===== src/rtl/cska_pipe.sv =====
// Pipelined carry-skip adder/subtractor: BLOCK-bit ripple groups with skip muxes, spread over STAGES register stages.
// Latency STAGES cycles; global stall (en = ~out_valid | out_ready) holds every stage, so in_ready drops while the output is blocked.
module cska_pipe #(
  parameter int WIDTH  = 32,
  parameter int BLOCK  = 4,
  parameter int STAGES = 2
) (
  input  logic             clk,
  input  logic             reset,
  input  logic             in_valid,
  output logic             in_ready,
  input  logic [WIDTH-1:0] a,
  input  logic [WIDTH-1:0] b,
  input  logic             cin,
  input  logic             sub,
  output logic             out_valid,
  input  logic             out_ready,
  output logic [WIDTH-1:0] sum,
  output logic             cout,
  output logic             ovf
);

  localparam int NG = (BLOCK > 0) ? WIDTH / BLOCK : 1;
  localparam int G  = (STAGES > 0) ? NG / STAGES : 1;
  localparam int SW = G * BLOCK;
  localparam bit LEGAL = (WIDTH > 0) && (BLOCK > 0) && (STAGES > 0) &&
                         ((WIDTH % ((BLOCK > 0) ? BLOCK : 1)) == 0) &&
                         ((NG % ((STAGES > 0) ? STAGES : 1)) == 0);

  if (!LEGAL) begin : g_param_check
    $error("cska_pipe: WIDTH must split into BLOCK-bit groups spread evenly over STAGES");
  end

  logic             en;
  logic [WIDTH-1:0] b_cond;
  logic             c0;

  always_comb begin
    en       = ~out_valid | out_ready;
    in_ready = en & ~reset;
    b_cond   = sub ? ~b : b;
    c0       = sub | cin;
  end

  for (genvar s = 0; s < STAGES; s++) begin : g_stage
    localparam int  LO   = s * SW;
    localparam int  RW   = WIDTH - LO;  // operand bits not yet consumed when entering this stage
    localparam bit  LAST = (s == STAGES - 1);

    logic [RW-1:0]      a_rem, b_rem;
    logic               c_in, v_in;
    logic [SW-1:0]      slice;
    logic [LO+SW-1:0]   sum_d, sum_q;
    logic               c_d, c_q, v_d, v_q;
    logic [SW-1:0]      aa, bb;
    logic               c, rc, p, pb;

    if (s == 0) begin : g_src
      always_comb begin
        a_rem = a;
        b_rem = b_cond;
        c_in  = c0;
        v_in  = in_valid;
        sum_d = slice;
      end
    end else begin : g_src
      always_comb begin
        a_rem = g_stage[s-1].g_hi.a_q;
        b_rem = g_stage[s-1].g_hi.b_q;
        c_in  = g_stage[s-1].c_q;
        v_in  = g_stage[s-1].v_q;
        sum_d = {slice, g_stage[s-1].sum_q};
      end
    end

    // Bits are consumed LSB-first by shifting; each group ends in its skip mux.
    always_comb begin
      aa    = a_rem[SW-1:0];
      bb    = b_rem[SW-1:0];
      slice = '0;
      c     = c_in;
      rc    = 1'b0;
      p     = 1'b0;
      pb    = 1'b0;
      for (int g = 0; g < G; g++) begin
        rc = c;
        p  = 1'b1;
        for (int k = 0; k < BLOCK; k++) begin
          pb            = aa[0] ^ bb[0];
          slice         = slice >> 1;
          slice[SW-1]   = pb ^ rc;
          p             = p & pb;
          rc            = (aa[0] & bb[0]) | (pb & rc);
          aa            = aa >> 1;
          bb            = bb >> 1;
        end
        c = rc | (p & c);
      end
      c_d = c;
      v_d = v_in;
    end

    always_ff @(posedge clk) begin
      if (reset) begin
        sum_q <= '0;
        c_q   <= 1'b0;
        v_q   <= 1'b0;
      end else if (en) begin
        sum_q <= sum_d;
        c_q   <= c_d;
        v_q   <= v_d;
      end
    end

    if (!LAST) begin : g_hi
      logic [RW-SW-1:0] a_d, a_q, b_d, b_q;
      always_comb begin
        a_d = a_rem[RW-1:SW];
        b_d = b_rem[RW-1:SW];
      end
      always_ff @(posedge clk) begin
        if (reset) begin
          a_q <= '0;
          b_q <= '0;
        end else if (en) begin
          a_q <= a_d;
          b_q <= b_d;
        end
      end
    end else begin : g_msb
      logic cm_d, cm_q;
      // Carry into the MSB recovered from its sum bit and operands.
      always_comb cm_d = a_rem[SW-1] ^ b_rem[SW-1] ^ slice[SW-1];
      always_ff @(posedge clk) begin
        if (reset)   cm_q <= 1'b0;
        else if (en) cm_q <= cm_d;
      end
    end
  end

  always_comb begin
    sum       = g_stage[STAGES-1].sum_q;
    cout      = g_stage[STAGES-1].c_q;
    out_valid = g_stage[STAGES-1].v_q;
    ovf       = g_stage[STAGES-1].g_msb.cm_q ^ g_stage[STAGES-1].c_q;
  end

endmodule

===== config.mk =====
export PLATFORM = asap7
export DESIGN_NAME = cska_pipe
export DESIGN_NICKNAME = d
export VERILOG_FILES = /design/src/rtl/cska_pipe.sv
export SDC_FILE = /design/constraint.sdc
export NUM_CORES = 1
export LEC_CHECK = 0
export ABC_AREA = 1
export BUFFER_PORTS_ARGS = -buffer_cell BUFx2_ASAP7_75t_R
export CORE_AREA = 1 1 10.5 20.1
export CORNER = TC
export DETAILED_ROUTE_END_ITERATION = 6
export DIE_AREA = 0 0 11.5 21.1
export GPL_ROUTABILITY_DRIVEN = 0
export PLACE_DENSITY = 0.65
export SLEW_MARGIN = 20
export SYNTH_ARGS = -nofsm -noshare
export SYNTH_HDL_FRONTEND = slang
export SYNTH_SLANG_ARGS = --single-unit

===== constraint.sdc =====
# times in ps, capacitances in fF
create_clock -name clk -period 1330 [get_ports clk]
set_input_delay 133 -clock clk [delete_from_list [all_inputs] [get_ports clk]]
set_output_delay 133 -clock clk [all_outputs]
set_load 0.5 [all_outputs]

===== asap7_excerpts/config.mk =====
# Some lines of asap7/config.mk
# A value set with ?= is a default, which the design's own settings replace.
export DONT_USE_CELLS          = *x1p*_ASAP7* *xp*_ASAP7*
export DONT_USE_CELLS          += SDF* ICG*
export IO_PLACER_H             ?= M4
export IO_PLACER_V             ?= M5
export MIN_ROUTING_LAYER       ?= M2
export MIN_CLK_ROUTING_LAYER   ?= M4
export MAX_ROUTING_LAYER       ?= M7

===== asap7_excerpts/tech.lef =====
# Some lines of asap7/lef/asap7_tech_1x_201209.lef
LAYER M1
  TYPE ROUTING ;
  DIRECTION VERTICAL ;
  PITCH 0.036 ;
  WIDTH 0.018 ;
END M1
LAYER M2
  TYPE ROUTING ;
  DIRECTION HORIZONTAL ;
  WIDTH 0.018 ;
  PITCH 0.045 0.036 ;
END M2
LAYER M3
  TYPE ROUTING ;
  DIRECTION VERTICAL ;
  PITCH 0.036 ;
  WIDTH 0.018 ;
END M3
LAYER M4
  TYPE ROUTING ;
  DIRECTION HORIZONTAL ;
  PITCH 0.048 ;
  WIDTH 0.024 ;
END M4
LAYER M5
  TYPE ROUTING ;
  DIRECTION VERTICAL ;
  PITCH 0.048 ;
  WIDTH 0.024 ;
END M5
LAYER M6
  TYPE ROUTING ;
  DIRECTION HORIZONTAL ;
  PITCH 0.064 ;
  WIDTH 0.032 ;
END M6
LAYER M7
  TYPE ROUTING ;
  DIRECTION VERTICAL ;
  PITCH 0.064 ;
  WIDTH 0.032 ;
  TYPE ROUTING ;
  DIRECTION VERTICAL ;
END M7
# Some lines of asap7/lef/asap7sc7p5t_28_R_1x_220121a.lef
SITE asap7sc7p5t
  CLASS CORE ;
  SIZE 0.054 BY 0.270 ;
END asap7sc7p5t

===== asap7_excerpts/setRC.tcl =====
# Some lines of asap7/setRC.tcl
# Resistance in kohm and capacitance in fF, per um of wire. Final timing uses extracted values instead.
set_layer_rc -layer M2 -resistance 4.62311E-02 -capacitance 1.84542E-01
set_layer_rc -layer M3 -resistance 3.63251E-02 -capacitance 1.53955E-01
set_layer_rc -layer M4 -resistance 2.03083E-02 -capacitance 1.89434E-01
set_layer_rc -layer M5 -resistance 1.93005E-02 -capacitance 1.71593E-01
set_layer_rc -layer M6 -resistance 1.18619E-02 -capacitance 1.76146E-01
set_layer_rc -layer M7 -resistance 1.25311E-02 -capacitance 1.47030E-01
set_wire_rc -signal -resistance 3.23151E-02 -capacitance 1.73323E-01
set_wire_rc -clock -resistance 5.13971E-02 -capacitance 1.44549E-01

===== asap7_excerpts/cells.lib =====
/* Excerpt of the cell library that the flow read, with its values unchanged. It holds, for a
   selection of cell families, the type with the most instances after synthesis (run 1). Some cells
   of the worst setup path after synthesis (run 1) are included. Delay tables are given for some
   arcs of that path. Of an arc's conditions, only those that set its delay on the path are kept.
   All files have the units and conditions of the first. Everything else is left out. */
/* asap7/lib/NLDM/asap7sc7p5t_AO_RVT_TT_nldm_211120.lib.gz */
library (asap7sc7p5t_AO_RVT_TT_nldm_211120) {
  delay_model : table_lookup;
  capacitive_load_unit (1,ff);
  leakage_power_unit : "1pW";
  time_unit : "1ps";
  voltage_unit : "1V";
  nom_temperature : 25;
  nom_voltage : 0.7;
  operating_conditions (PVT_0P7V_25C) {
    process : 1;
    temperature : 25;
    voltage : 0.7;
  }
  cell (AOI21x1_ASAP7_75t_R) {
    area : 0.11664;
    leakage_power () {
      value : 126.959;
    }
    pin (Y) {
      direction : output;
      function : "(!A1 * !B) + (!A2 * !B)";
    }
    pin (A1) {
      direction : input;
      capacitance : 1.11252;
      rise_capacitance : 1.09883;
      fall_capacitance : 1.11252;
    }
    pin (A2) {
      direction : input;
      capacitance : 0.963289;
      rise_capacitance : 0.963289;
      fall_capacitance : 0.962465;
    }
    pin (B) {
      direction : input;
      capacitance : 1.13437;
      rise_capacitance : 1.13437;
      fall_capacitance : 1.1324;
    }
  }
}
/* asap7/lib/NLDM/asap7sc7p5t_INVBUF_RVT_TT_nldm_220122.lib.gz */
library (asap7sc7p5t_INVBUF_RVT_TT_nldm_211120) {
  lu_table_template (delay_template_7x7_x1) {
    variable_1 : input_net_transition;
    variable_2 : total_output_net_capacitance;
  }
  cell (BUFx6f_ASAP7_75t_R) {
    area : 0.1458;
    pin (Y) {
      direction : output;
      function : "A";
      timing () {
        related_pin : "A";
        timing_sense : positive_unate;
        timing_type : combinational;
        cell_fall (delay_template_7x7_x1) {
          index_1 ("5, 10, 20, 40, 80, 160, 320");
          index_2 ("2.88, 5.76, 11.52, 23.04, 46.08, 92.16, 184.32");
          values ( \
            "15.8558, 18.1043, 21.8641, 28.5753, 41.4033, 66.7055, 117.228", \
            "17.6858, 19.9362, 23.7036, 30.4251, 43.2495, 68.5685, 119.083", \
            "21.2604, 23.4789, 27.2467, 33.9522, 46.7578, 72.028, 122.543", \
            "27.2737, 29.6023, 33.501, 40.2615, 53.0502, 78.4474, 128.971", \
            "35.5785, 38.1133, 42.1747, 49.1103, 61.9839, 87.2891, 137.748", \
            "46.8189, 49.6562, 54.0969, 61.3466, 74.2953, 99.6163, 150.213", \
            "62.2754, 65.5446, 70.569, 78.3292, 91.6669, 116.761, 167" \
          );
        }
      }
    }
    pin (A) {
      direction : input;
      capacitance : 1.20287;
      rise_capacitance : 1.20169;
      fall_capacitance : 1.20287;
    }
  }
  cell (INVx1_ASAP7_75t_R) {
    area : 0.04374;
    leakage_power () {
      value : 51.1588;
    }
    pin (Y) {
      direction : output;
      function : "!A";
    }
    pin (A) {
      direction : input;
      capacitance : 0.619928;
      rise_capacitance : 0.619928;
      fall_capacitance : 0.619647;
    }
  }
}
/* asap7/lib/NLDM/asap7sc7p5t_SEQ_RVT_TT_nldm_220123.lib */
library (asap7sc7p5t_SEQ_RVT_TT_nldm_220123) {
  cell (DFFHQNx1_ASAP7_75t_R) {
    area : 0.2916;
    leakage_power () {
      value : 229.737;
    }
    pin (QN) {
      direction : output;
      function : "IQN";
    }
    pin (CLK) {
      direction : input;
      capacitance : 0.474736;
      rise_capacitance : 0.474467;
      fall_capacitance : 0.474736;
    }
    pin (D) {
      direction : input;
      capacitance : 0.558822;
      rise_capacitance : 0.558822;
      fall_capacitance : 0.555706;
    }
    ff (IQN,IQNN) {
      clocked_on : "CLK";
      next_state : "!D";
    }
  }
}
/* asap7/lib/NLDM/asap7sc7p5t_SIMPLE_RVT_TT_nldm_211120.lib.gz */
library (asap7sc7p5t_SIMPLE_RVT_TT_nldm_211120) {
  lu_table_template (delay_template_7x7_x1) {
    variable_1 : input_net_transition;
    variable_2 : total_output_net_capacitance;
  }
  cell (FAx1_ASAP7_75t_R) {
    area : 0.20412;
    pin (CON) {
      direction : output;
      function : "(!A * !B) + (!A * !CI) + (!B * !CI)";
      timing () {
        related_pin : "B";
        timing_sense : negative_unate;
        timing_type : combinational;
        when : "(!A * CI)";
        cell_rise (delay_template_7x7_x1) {
          index_1 ("5, 10, 20, 40, 80, 160, 320");
          index_2 ("0.72, 1.44, 2.88, 5.76, 11.52, 23.04, 46.08");
          values ( \
            "20.7294, 26.5292, 37.8687, 60.2859, 104.902, 193.974, 371.953", \
            "22.0323, 27.8644, 39.2851, 61.7625, 106.419, 195.523, 373.518", \
            "25.1712, 31.0582, 42.4856, 65.0766, 109.92, 198.8, 376.758", \
            "31.3969, 37.3889, 48.8179, 71.462, 115.987, 204.983, 383.017", \
            "40.8673, 48.7859, 62.1696, 84.9943, 129.449, 218.753, 396.811", \
            "53.9354, 64.2032, 82.0379, 110.416, 156.685, 245.6, 424.186", \
            "71.8345, 85.1595, 108.977, 146.849, 206.758, 299.772, 477.498" \
          );
        }
      }
    }
    pin (SN) {
      direction : output;
      function : "(A * B * !CI) + (A * !B * CI) + (!A * B * CI) + (!A * !B * !CI)";
    }
    pin (A) {
      direction : input;
      capacitance : 1.82696;
      rise_capacitance : 1.82329;
      fall_capacitance : 1.82696;
    }
    pin (B) {
      direction : input;
      capacitance : 1.99671;
      rise_capacitance : 1.99586;
      fall_capacitance : 1.99671;
    }
    pin (CI) {
      direction : input;
      capacitance : 1.49446;
      rise_capacitance : 1.4923;
      fall_capacitance : 1.49446;
    }
  }
  cell (NAND2x1_ASAP7_75t_R) {
    area : 0.08748;
    leakage_power () {
      value : 91.2355;
    }
    pin (Y) {
      direction : output;
      function : "(!A) + (!B)";
    }
    pin (A) {
      direction : input;
      capacitance : 0.990183;
      rise_capacitance : 0.990183;
      fall_capacitance : 0.953971;
    }
    pin (B) {
      direction : input;
      capacitance : 0.990331;
      rise_capacitance : 0.988843;
      fall_capacitance : 0.990331;
    }
  }
  cell (NOR2x1_ASAP7_75t_R) {
    area : 0.08748;
    leakage_power () {
      value : 82.0628;
    }
    pin (Y) {
      direction : output;
      function : "(!A * !B)";
    }
    pin (A) {
      direction : input;
      capacitance : 1.00136;
      rise_capacitance : 0.963743;
      fall_capacitance : 1.00136;
    }
    pin (B) {
      direction : input;
      capacitance : 1.01718;
      rise_capacitance : 1.01718;
      fall_capacitance : 1.01471;
    }
  }
}

# == Use of the excerpt's cells after synthesis (run 1) ==
# synth_cells_by_type
cell_type,count,area_um2
INVx1,113,4.943
DFFHQNx1,85,24.786
NOR2x1,52,4.549
AOI21x1,49,5.715
NAND2x1,49,4.287
FAx1,32,6.532
BUFx6f,4,0.583
types not in the excerpt (15),174,18.721
all cells,558,70.115

# == Worst setup path after synthesis (run 1), arc by arc ==
# Ideal clock, no wire load.
# synth_launch
path_type,input to register
port_arrival_ps,133.0
# synth_arcs
cell_type,pins,edges,input_transition_ps,load_fF,arc_delay_ps
BUFx6f,A to Y,fall to fall,0.0,6.09,16.5
BUFx6f,A to Y,fall to fall,11.6,8.97,22.6
BUFx3,A to Y,fall to fall,14.9,8.79,29.6
XOR2x2,A to Y,fall to fall,24.1,2.00,33.5
FAx1,B to CON,fall to rise,13.9,0.62,22.4
INVx1,A to Y,rise to fall,33.0,1.49,16.5
FAx1,CI to CON,fall to rise,18.0,0.62,21.7
INVx1,A to Y,rise to fall,34.0,1.49,16.7
FAx1,CI to CON,fall to rise,18.2,0.62,21.7
INVx1,A to Y,rise to fall,34.0,2.00,18.9
FAx1,B to CON,fall to rise,21.2,0.62,24.7
INVx1,A to Y,rise to fall,33.4,2.00,18.7
[13 not listed],n/a,n/a,n/a,n/a,n/a
INVx1,A to Y,rise to fall,33.4,2.00,18.7
FAx1,B to CON,fall to rise,21.0,0.62,24.7
INVx1,A to Y,rise to fall,33.4,2.00,18.7
FAx1,B to CON,fall to rise,21.0,0.62,24.7
INVx1,A to Y,rise to fall,33.4,2.00,18.7
FAx1,B to CON,fall to rise,21.0,0.62,24.7
INVx1,A to Y,rise to fall,33.4,2.00,18.7
FAx1,B to CON,fall to rise,21.0,2.00,35.8
FAx1,B to CON,rise to fall,54.5,1.10,31.9
FAx1,CON to SN,fall to rise,35.6,1.11,23.5
OAI21x1,A1 to Y,rise to fall,47.0,1.01,14.9
NOR2x1,B to Y,fall to rise,19.1,0.56,11.3
# synth_capture
arrival_ps,948.0
required_ps,1309.5
path_slack_ps,361.5

==> key figures, run 1 <==
Synthesis
  • Seq cells post-synth: 85
  • Sequential share of the synthesized area: between 30% and 40%
  • Compound-Gate Fraction of Synth Area: 20.2%
  • Largest family of logic cells by synthesized area: compound AO/OA/AOI/OAI gates
  • Synth Instances: 558
  • Post-synthesis simple-gate area fraction: 15.5%
  • Number of distinct library cells after synthesis: 22
  • Synthesized area per cell: 0.126 µm²
  • Syn Std Cell Area: 70.1 µm²
  • Synth Warn #: 1
  • Post-synthesis xor/xnor area fraction: about 7.6%
  • Synth Net Count: between 600 and 700
  • Post-synthesis adder-cell area fraction: 9.32%

Detailed routing
  • Highest routed layer: M5
  • Via-to-Cell Ratio: roughly 5.4
  • Initial DRC count: 86
  • M4 routed WL: 94 µm
  • Drt total wl: 1.21 mm
  • Pre-antenna DRT Iters: 3
  • Via Count: 4264
  • Residual DRC: 0
  • DRT M2 WL: 504 µm
  • Post-route ant nets: 0
  • WL M3: 547 µm
  • Wire per inst: 1.54 µm

Placed design
  • Placed cell count: 770
  • HPWL Detailed: 866 µm
  • Pre-CTS WS: 281 ps
  • PortBufs: between 100 and 150

Clock network
  • Cts-stage hold buffer count: 0
  • # clock sinks: 85
  • Clk pin slew, worst setup/hold paths: roughly 25 ps
  • CTS tree: done
  • Worst skew pair latency: 65 ps
  • Clk root buf: BUFx4
  • Post-CTS Setup Inserts: 0
  • Post-cts sizing count: 0
  • H-tree depth: 3
  • Clock buffer depth: 2
  • Clock buffer count from CTS: 9

Critical path
  • CP dominant cell by count: FAx1
  • Data required, critical path: 1390 ps
  • Critical Path AT: approximately 1000 ps
  • Slowest-stage cell, CP: BUFx2
  • Setup CP Type: in2reg
  • Critical Path Max Stage Delay: 70 ps
  • Type of origin of the critical path: input port
  • CP max FO: 33
  • Crit. End Element: register

Timing
  • Fmax: 1040 MHz
  • Max-slew headroom: 29.2%
  • Skew final: 4.45 ps
  • Final min period: 965 ps
  • Setup WS post-layout: roughly 360 ps
  • Final setup vio count: 0
  • Max-slew violation count: 0
  • Final period utilization: 72.6%
  • Fin Setup TNS: 0 ps
  • Final hold vios: 0
  • RSZ-0062 raised after global routing: no
  • Tightest Pin Transition: 226 ps

Floorplan
  • Num ports: 106
  • DIE AREA: 243 µm²
  • Total core area: 179 µm²
  • DIE HEIGHT: 21.1 µm
  • Die Width: 11.5 µm
  • Rows: 70
  • Starting density of the core: 39.3%

Global route
  • Largest net degree at the start of global routing: 105
  • Via count of the first global-routing pass: 4197
  • Total gr overflow: 0
  • GRT Overall Usage: under 10%
  • First-pass GRT wire length: 2.02 mm

Final layout
  • Most frequent cells in the layout: INVx1, BUFx2, DFFHQNx1
  • Commonest non-fill, non-tap cell in the layout: INVx1
  • Final cell count without fillers: 786
  • N_diodes: 0
  • Fill cells: 1011
  • Layout net count: between 700 and 800
  • Syn-to-layout area delta: 15.3%
  • Fin util: 45.3%
  • Share of layout cells above drive strength 1: 27.9%

Power and ir drop
  • Pwr dens: 2530 nW/µm²
  • Tot Pwr: 0.000205 W
  • Peak VDD IR: 0.839 mV
  • P_leak: 59.7 nW

Hold path
  • HP Class: reg2reg

Job
  • Max cap viols: 0

Run status
  • Status: finished clean
metrics by stage:
stage | cell area (µm²) | hold slack [ps]
after floorplan | 70.1 | 63.5
after global placement | 78.8 | 65.1
after detailed placement | 78.8 | 65.6
after CTS | 80.9 | 62.0
after global routing | 80.9 | 64.9
final | 80.9 | 61.7
logic make-up (layout without fill, tap and decap cells):
kind of cell / count (synthesis) / after routing
flops: 85 / 85
xor+xnor: 33 / 33
compound gates: 134 / 134
simple gates: 123 / 123
fa+ha+maj: 32 / 32
buf+inv: 151 / 239
power breakdown:
group          switching [W]  internal, W   total, W
registers         0.00000332    0.0000879  0.0000912
clock network      0.0000257    0.0000279  0.0000536
logic              0.0000312    0.0000288  0.0000600
area by class of cell:
| class | count | area, µm² | area share, % |
|---|---|---|---|
| Multi-Input combinational cell | 322 | 36.9 | 45.6 |
| Inverter | 116 | 5.15 | 6.36 |
| Tap cell | 140 | 4.08 | 5.05 |
| Clock buffer | 15 | 1.98 | 2.45 |
| Clock inverter | 1 | 0.0729 | 0.0901 |
| Timing Repair Buffer | 107 | 7.89 | 9.75 |
| Sequential cell | 85 | 24.8 | 30.6 |
metal layers:
metal / track usage, % / up-vias
M6: 0 / 0
M1: - / 1759
M5: 3.18 / 0
M7: 0 / -
M4: 2.28 / 61
M3: 11.4 / 173
M2: 15.1 / 2271
synth_stat cells (all sizes together):
cell type | number | area, µm²
AND2 | 19 | 1.66
DFFHQN | 85 | 24.8
INV | 116 | 5.15
XOR2 | 32 | 5.16
NAND2 | 50 | 4.43
AO21 | 49 | 4.29
XNOR2 | 1 | 0.160
FA | 32 | 6.53
BUF | 35 | 3.27
NOR2 | 53 | 4.69
OAI21 | 35 | 4.08
AOI21 | 49 | 5.72
OR2 | 1 | 0.0875
OA21 | 1 | 0.102
flip-flops by register name (all words and copies together) (netlist names):
name	flops
sum	32
cout	1
g_stage.v_q	1
g_stage.sum_q	16
g_stage.g_hi.a_q	16
g_stage.g_msb.cm_q	1
out_valid	1
g_stage.g_hi.b_q	16
g_stage.c_q	1
worst max-delay path: cells and delay by family:
kind,cells,cell delay [ps]
simple gates,1,14
fa+ha+maj,16,452
compound gates,1,21
buf+inv,15,337
xor+xnor,1,59
path summary, 6_finish.rpt:
kind,start,to,slack [ps],cells past startpoint
setup reg to reg,g_stage[0].g_hi.a_q[0],sum[31],537,34
hold / removal,g_stage[0].sum_q[9],sum[9],62,2
hold reg to reg,g_stage[0].sum_q[9],sum[9],62,2
setup / recovery,sub,g_stage[0].sum_q[15],365,34
Power figures use the tool's default switching activity.
==> run 2, diff against run 1 <==
Settings changed: PLACE_DENSITY 0.65 to 0.68.
Clock period 1330 ps to 800 ps, I/O delays scaled along.
==> key figures, run 2 (synthesis gave the netlist of run 1 again) <==
Run status
  • Status: finished clean

Final layout
  • Share of layout cells above drive strength 1: 28.4% (+0.53 points)
  • Most frequent cells in the layout: INVx1, BUFx2, DFFHQNx1
  • Fin util: 46.1% (+0.87 points)
  • Layout net count: 745 (+0.27%)
  • Final cell count without fillers: 788 (+0.25%)
  • N_diodes: 0 (unchanged)
  • Largest register FFs: 32 (unchanged)
  • Cell area after layout: 82.4 µm² (+1.9%)
  • Commonest non-fill, non-tap cell in the layout: INVx1
  • Fill cells: 974 (-3.7%)
  • Syn-to-layout area delta: 17.6%

Critical path
  • Critical Path Max Stage Delay: 62 ps (-8 ps)
  • Slowest-stage cell, CP: DFFHQNx1
  • Critical Path Sink: sum[31]
  • Crit-path leading delay family: adder cells
  • Setup CP Type: reg2reg
  • Crit. End Element: register
  • Buf/Inv on CP: 16 (+1)
  • Cells on worst reg2reg path: 34 (unchanged)
  • Critical Path AT: 846 ps (-179 ps)
  • Type of origin of the critical path: register
  • Stages on worst setup path: 34 (unchanged)
  • Flop-to-flop setup slack: 6 ps (-531 ps)
  • Data required, critical path: 852 ps (-538 ps)
  • Reg2Reg Launch Point: g_stage[0].c_q
  • CP dominant cell by count: FAx1
  • CP startpoint: g_stage[0].c_q
  • Critical R2R Capture: sum[31]
  • CP max FO: 2 (-94%)

Timing
  • Tightest Pin Transition: 192 ps (-34.6 ps)
  • Final hold vios: 0 (unchanged)
  • Max-slew headroom: 40.1% (+11 points)
  • Final min period: 794 ps
  • Final period utilization: 99.2%
  • Final setup vio count: 0 (unchanged)
  • Skew final: 5.94 ps (+1.49 ps)
  • Max-slew violation count: 0 (unchanged)
  • Fin Setup TNS: 0 ps (unchanged)
  • RSZ-0062 raised after global routing: yes
  • Fmax: 1260 MHz

Detailed routing
  • Residual DRC: 0 (unchanged)
  • Pre-antenna DRT Iters: 3 (unchanged)
  • Post-route ant nets: 0 (unchanged)
  • Via Count: 4266 (+0.047%)
  • Via-to-Cell Ratio: 5.41 (-0.21%)
  • Wire per inst: 1.56 µm (+1.3%)
  • Drt total wl: 1.23 mm (+1.6%)
  • Initial DRC count: 92 (+7.0%)

Clock network
  • H-tree depth: 3 (unchanged)
  • Clock buffer depth: 2 (unchanged)
  • CTS tree: done
  • Clk root buf: BUFx4
  • Clock buffer count from CTS: 9 (unchanged)
  • Worst skew pair latency: 68 ps (+3 ps)
  • # clock sinks: 85 (unchanged)
  • Clk pin slew, worst setup/hold paths: 31 ps (+6 ps)

Placed design
  • PortBufs: 105 (unchanged)
  • Placed cell count: 772 (+0.26%)
  • HPWL Detailed: 909 µm (+5.0%)
  • Area after DPL: 78.9 µm² (+0.15%)

Power and ir drop
  • Tot Pwr: 0.000363 W (+77%)
  • Pwr dens: 4400 nW/µm² (+74%)
  • Peak VDD IR: 1.18 mV (+40%)
  • P_leak: 61.3 nW (+2.6%)

Global route
  • Largest net degree at the start of global routing: 56 (-47%)
  • Total gr overflow: 0 (unchanged)
  • Via count of the first global-routing pass: 4382 (+4.4%)
  • GRT Overall Usage: 6.50% (+0.055 points)
  • First-pass GRT wire length: 2.05 mm (+1.6%)

Hold path
  • HP Start: a[31]
  • Worst Hold Path Cells: 3 (+1)
  • HP Class: in2reg

Floorplan
  • DIE AREA: 243 µm² (unchanged)
  • Die Width: 11.5 µm (unchanged)
  • DIE HEIGHT: 21.1 µm (unchanged)
  • Starting density of the core: 39.3% (unchanged)
  • Total core area: 179 µm² (unchanged)
  • Rows: 70 (unchanged)
  • Num ports: 106 (unchanged)

Job
  • Max cap viols: 0 (unchanged)
run 2: tightest hold or removal path, cell delays in order:
cell     delay (ps)
BUFx2            16
OAI21x1          11
NOR2x1           10
run 2: worst min-delay path by stage:
stage / endpoint / slack, ps
floorplan: sum[15] / 64
global placement: sum[10] / 65
detailed placement: sum[8] / 65
CTS: g_stage[0].g_hi.a_q[8] / 29
global route: g_stage[0].g_hi.a_q[4] / 28
finish: g_stage[0].g_hi.a_q[15] / 31
run 2: stage by stage:
stage	setup slack, ps	hold slack (ps)
global route	-60.0	27.5
finish	6.11	30.8
CTS	-6.95	29.4
global placement	-70.8	65.0
floorplan	-66.7	63.5
detailed placement	-89.6	65.5
run 2: timing repair:
action / CTS / global route
pin swaps: 5 / 18
cloned: 0 / 0
hold buffers: 0 / 0
endpoints found under the setup margin: 2 / 5
setup buffers: 0 / 0
resized for setup: 1 / 5
run 2: cell type report:
| type | instances | area [µm²] | share of cell area, % |
|---|---|---|---|
| Multi-Input combinational cell | 322 | 36.9 | 44.8 |
| Sequential cell | 85 | 24.8 | 30.1 |
| Timing Repair Buffer | 109 | 8.19 | 9.94 |
| Inverter | 116 | 5.18 | 6.28 |
| Tap cell | 140 | 4.08 | 4.95 |
| Clock buffer | 12 | 2.23 | 2.71 |
| Clock inverter | 4 | 1.04 | 1.26 |
run 2: per-layer routing:
layer	GRT usage, %	part of all wire, %	wire [µm]
M2	14.9	41	501
M3	11.8	46	565
M4	2.00	7.0	86
M5	3.46	6.2	76
M6	0	0	0
M7	0	0	0
run 2: power breakdown:
part	switching [W]	internal (W)	total, W
clock network	0.0000505	0.0000608	0.000111
logic	0.0000521	0.0000479	0.000100
registers	0.00000562	0.000146	0.000152
total	0.000108	0.000255	0.000363
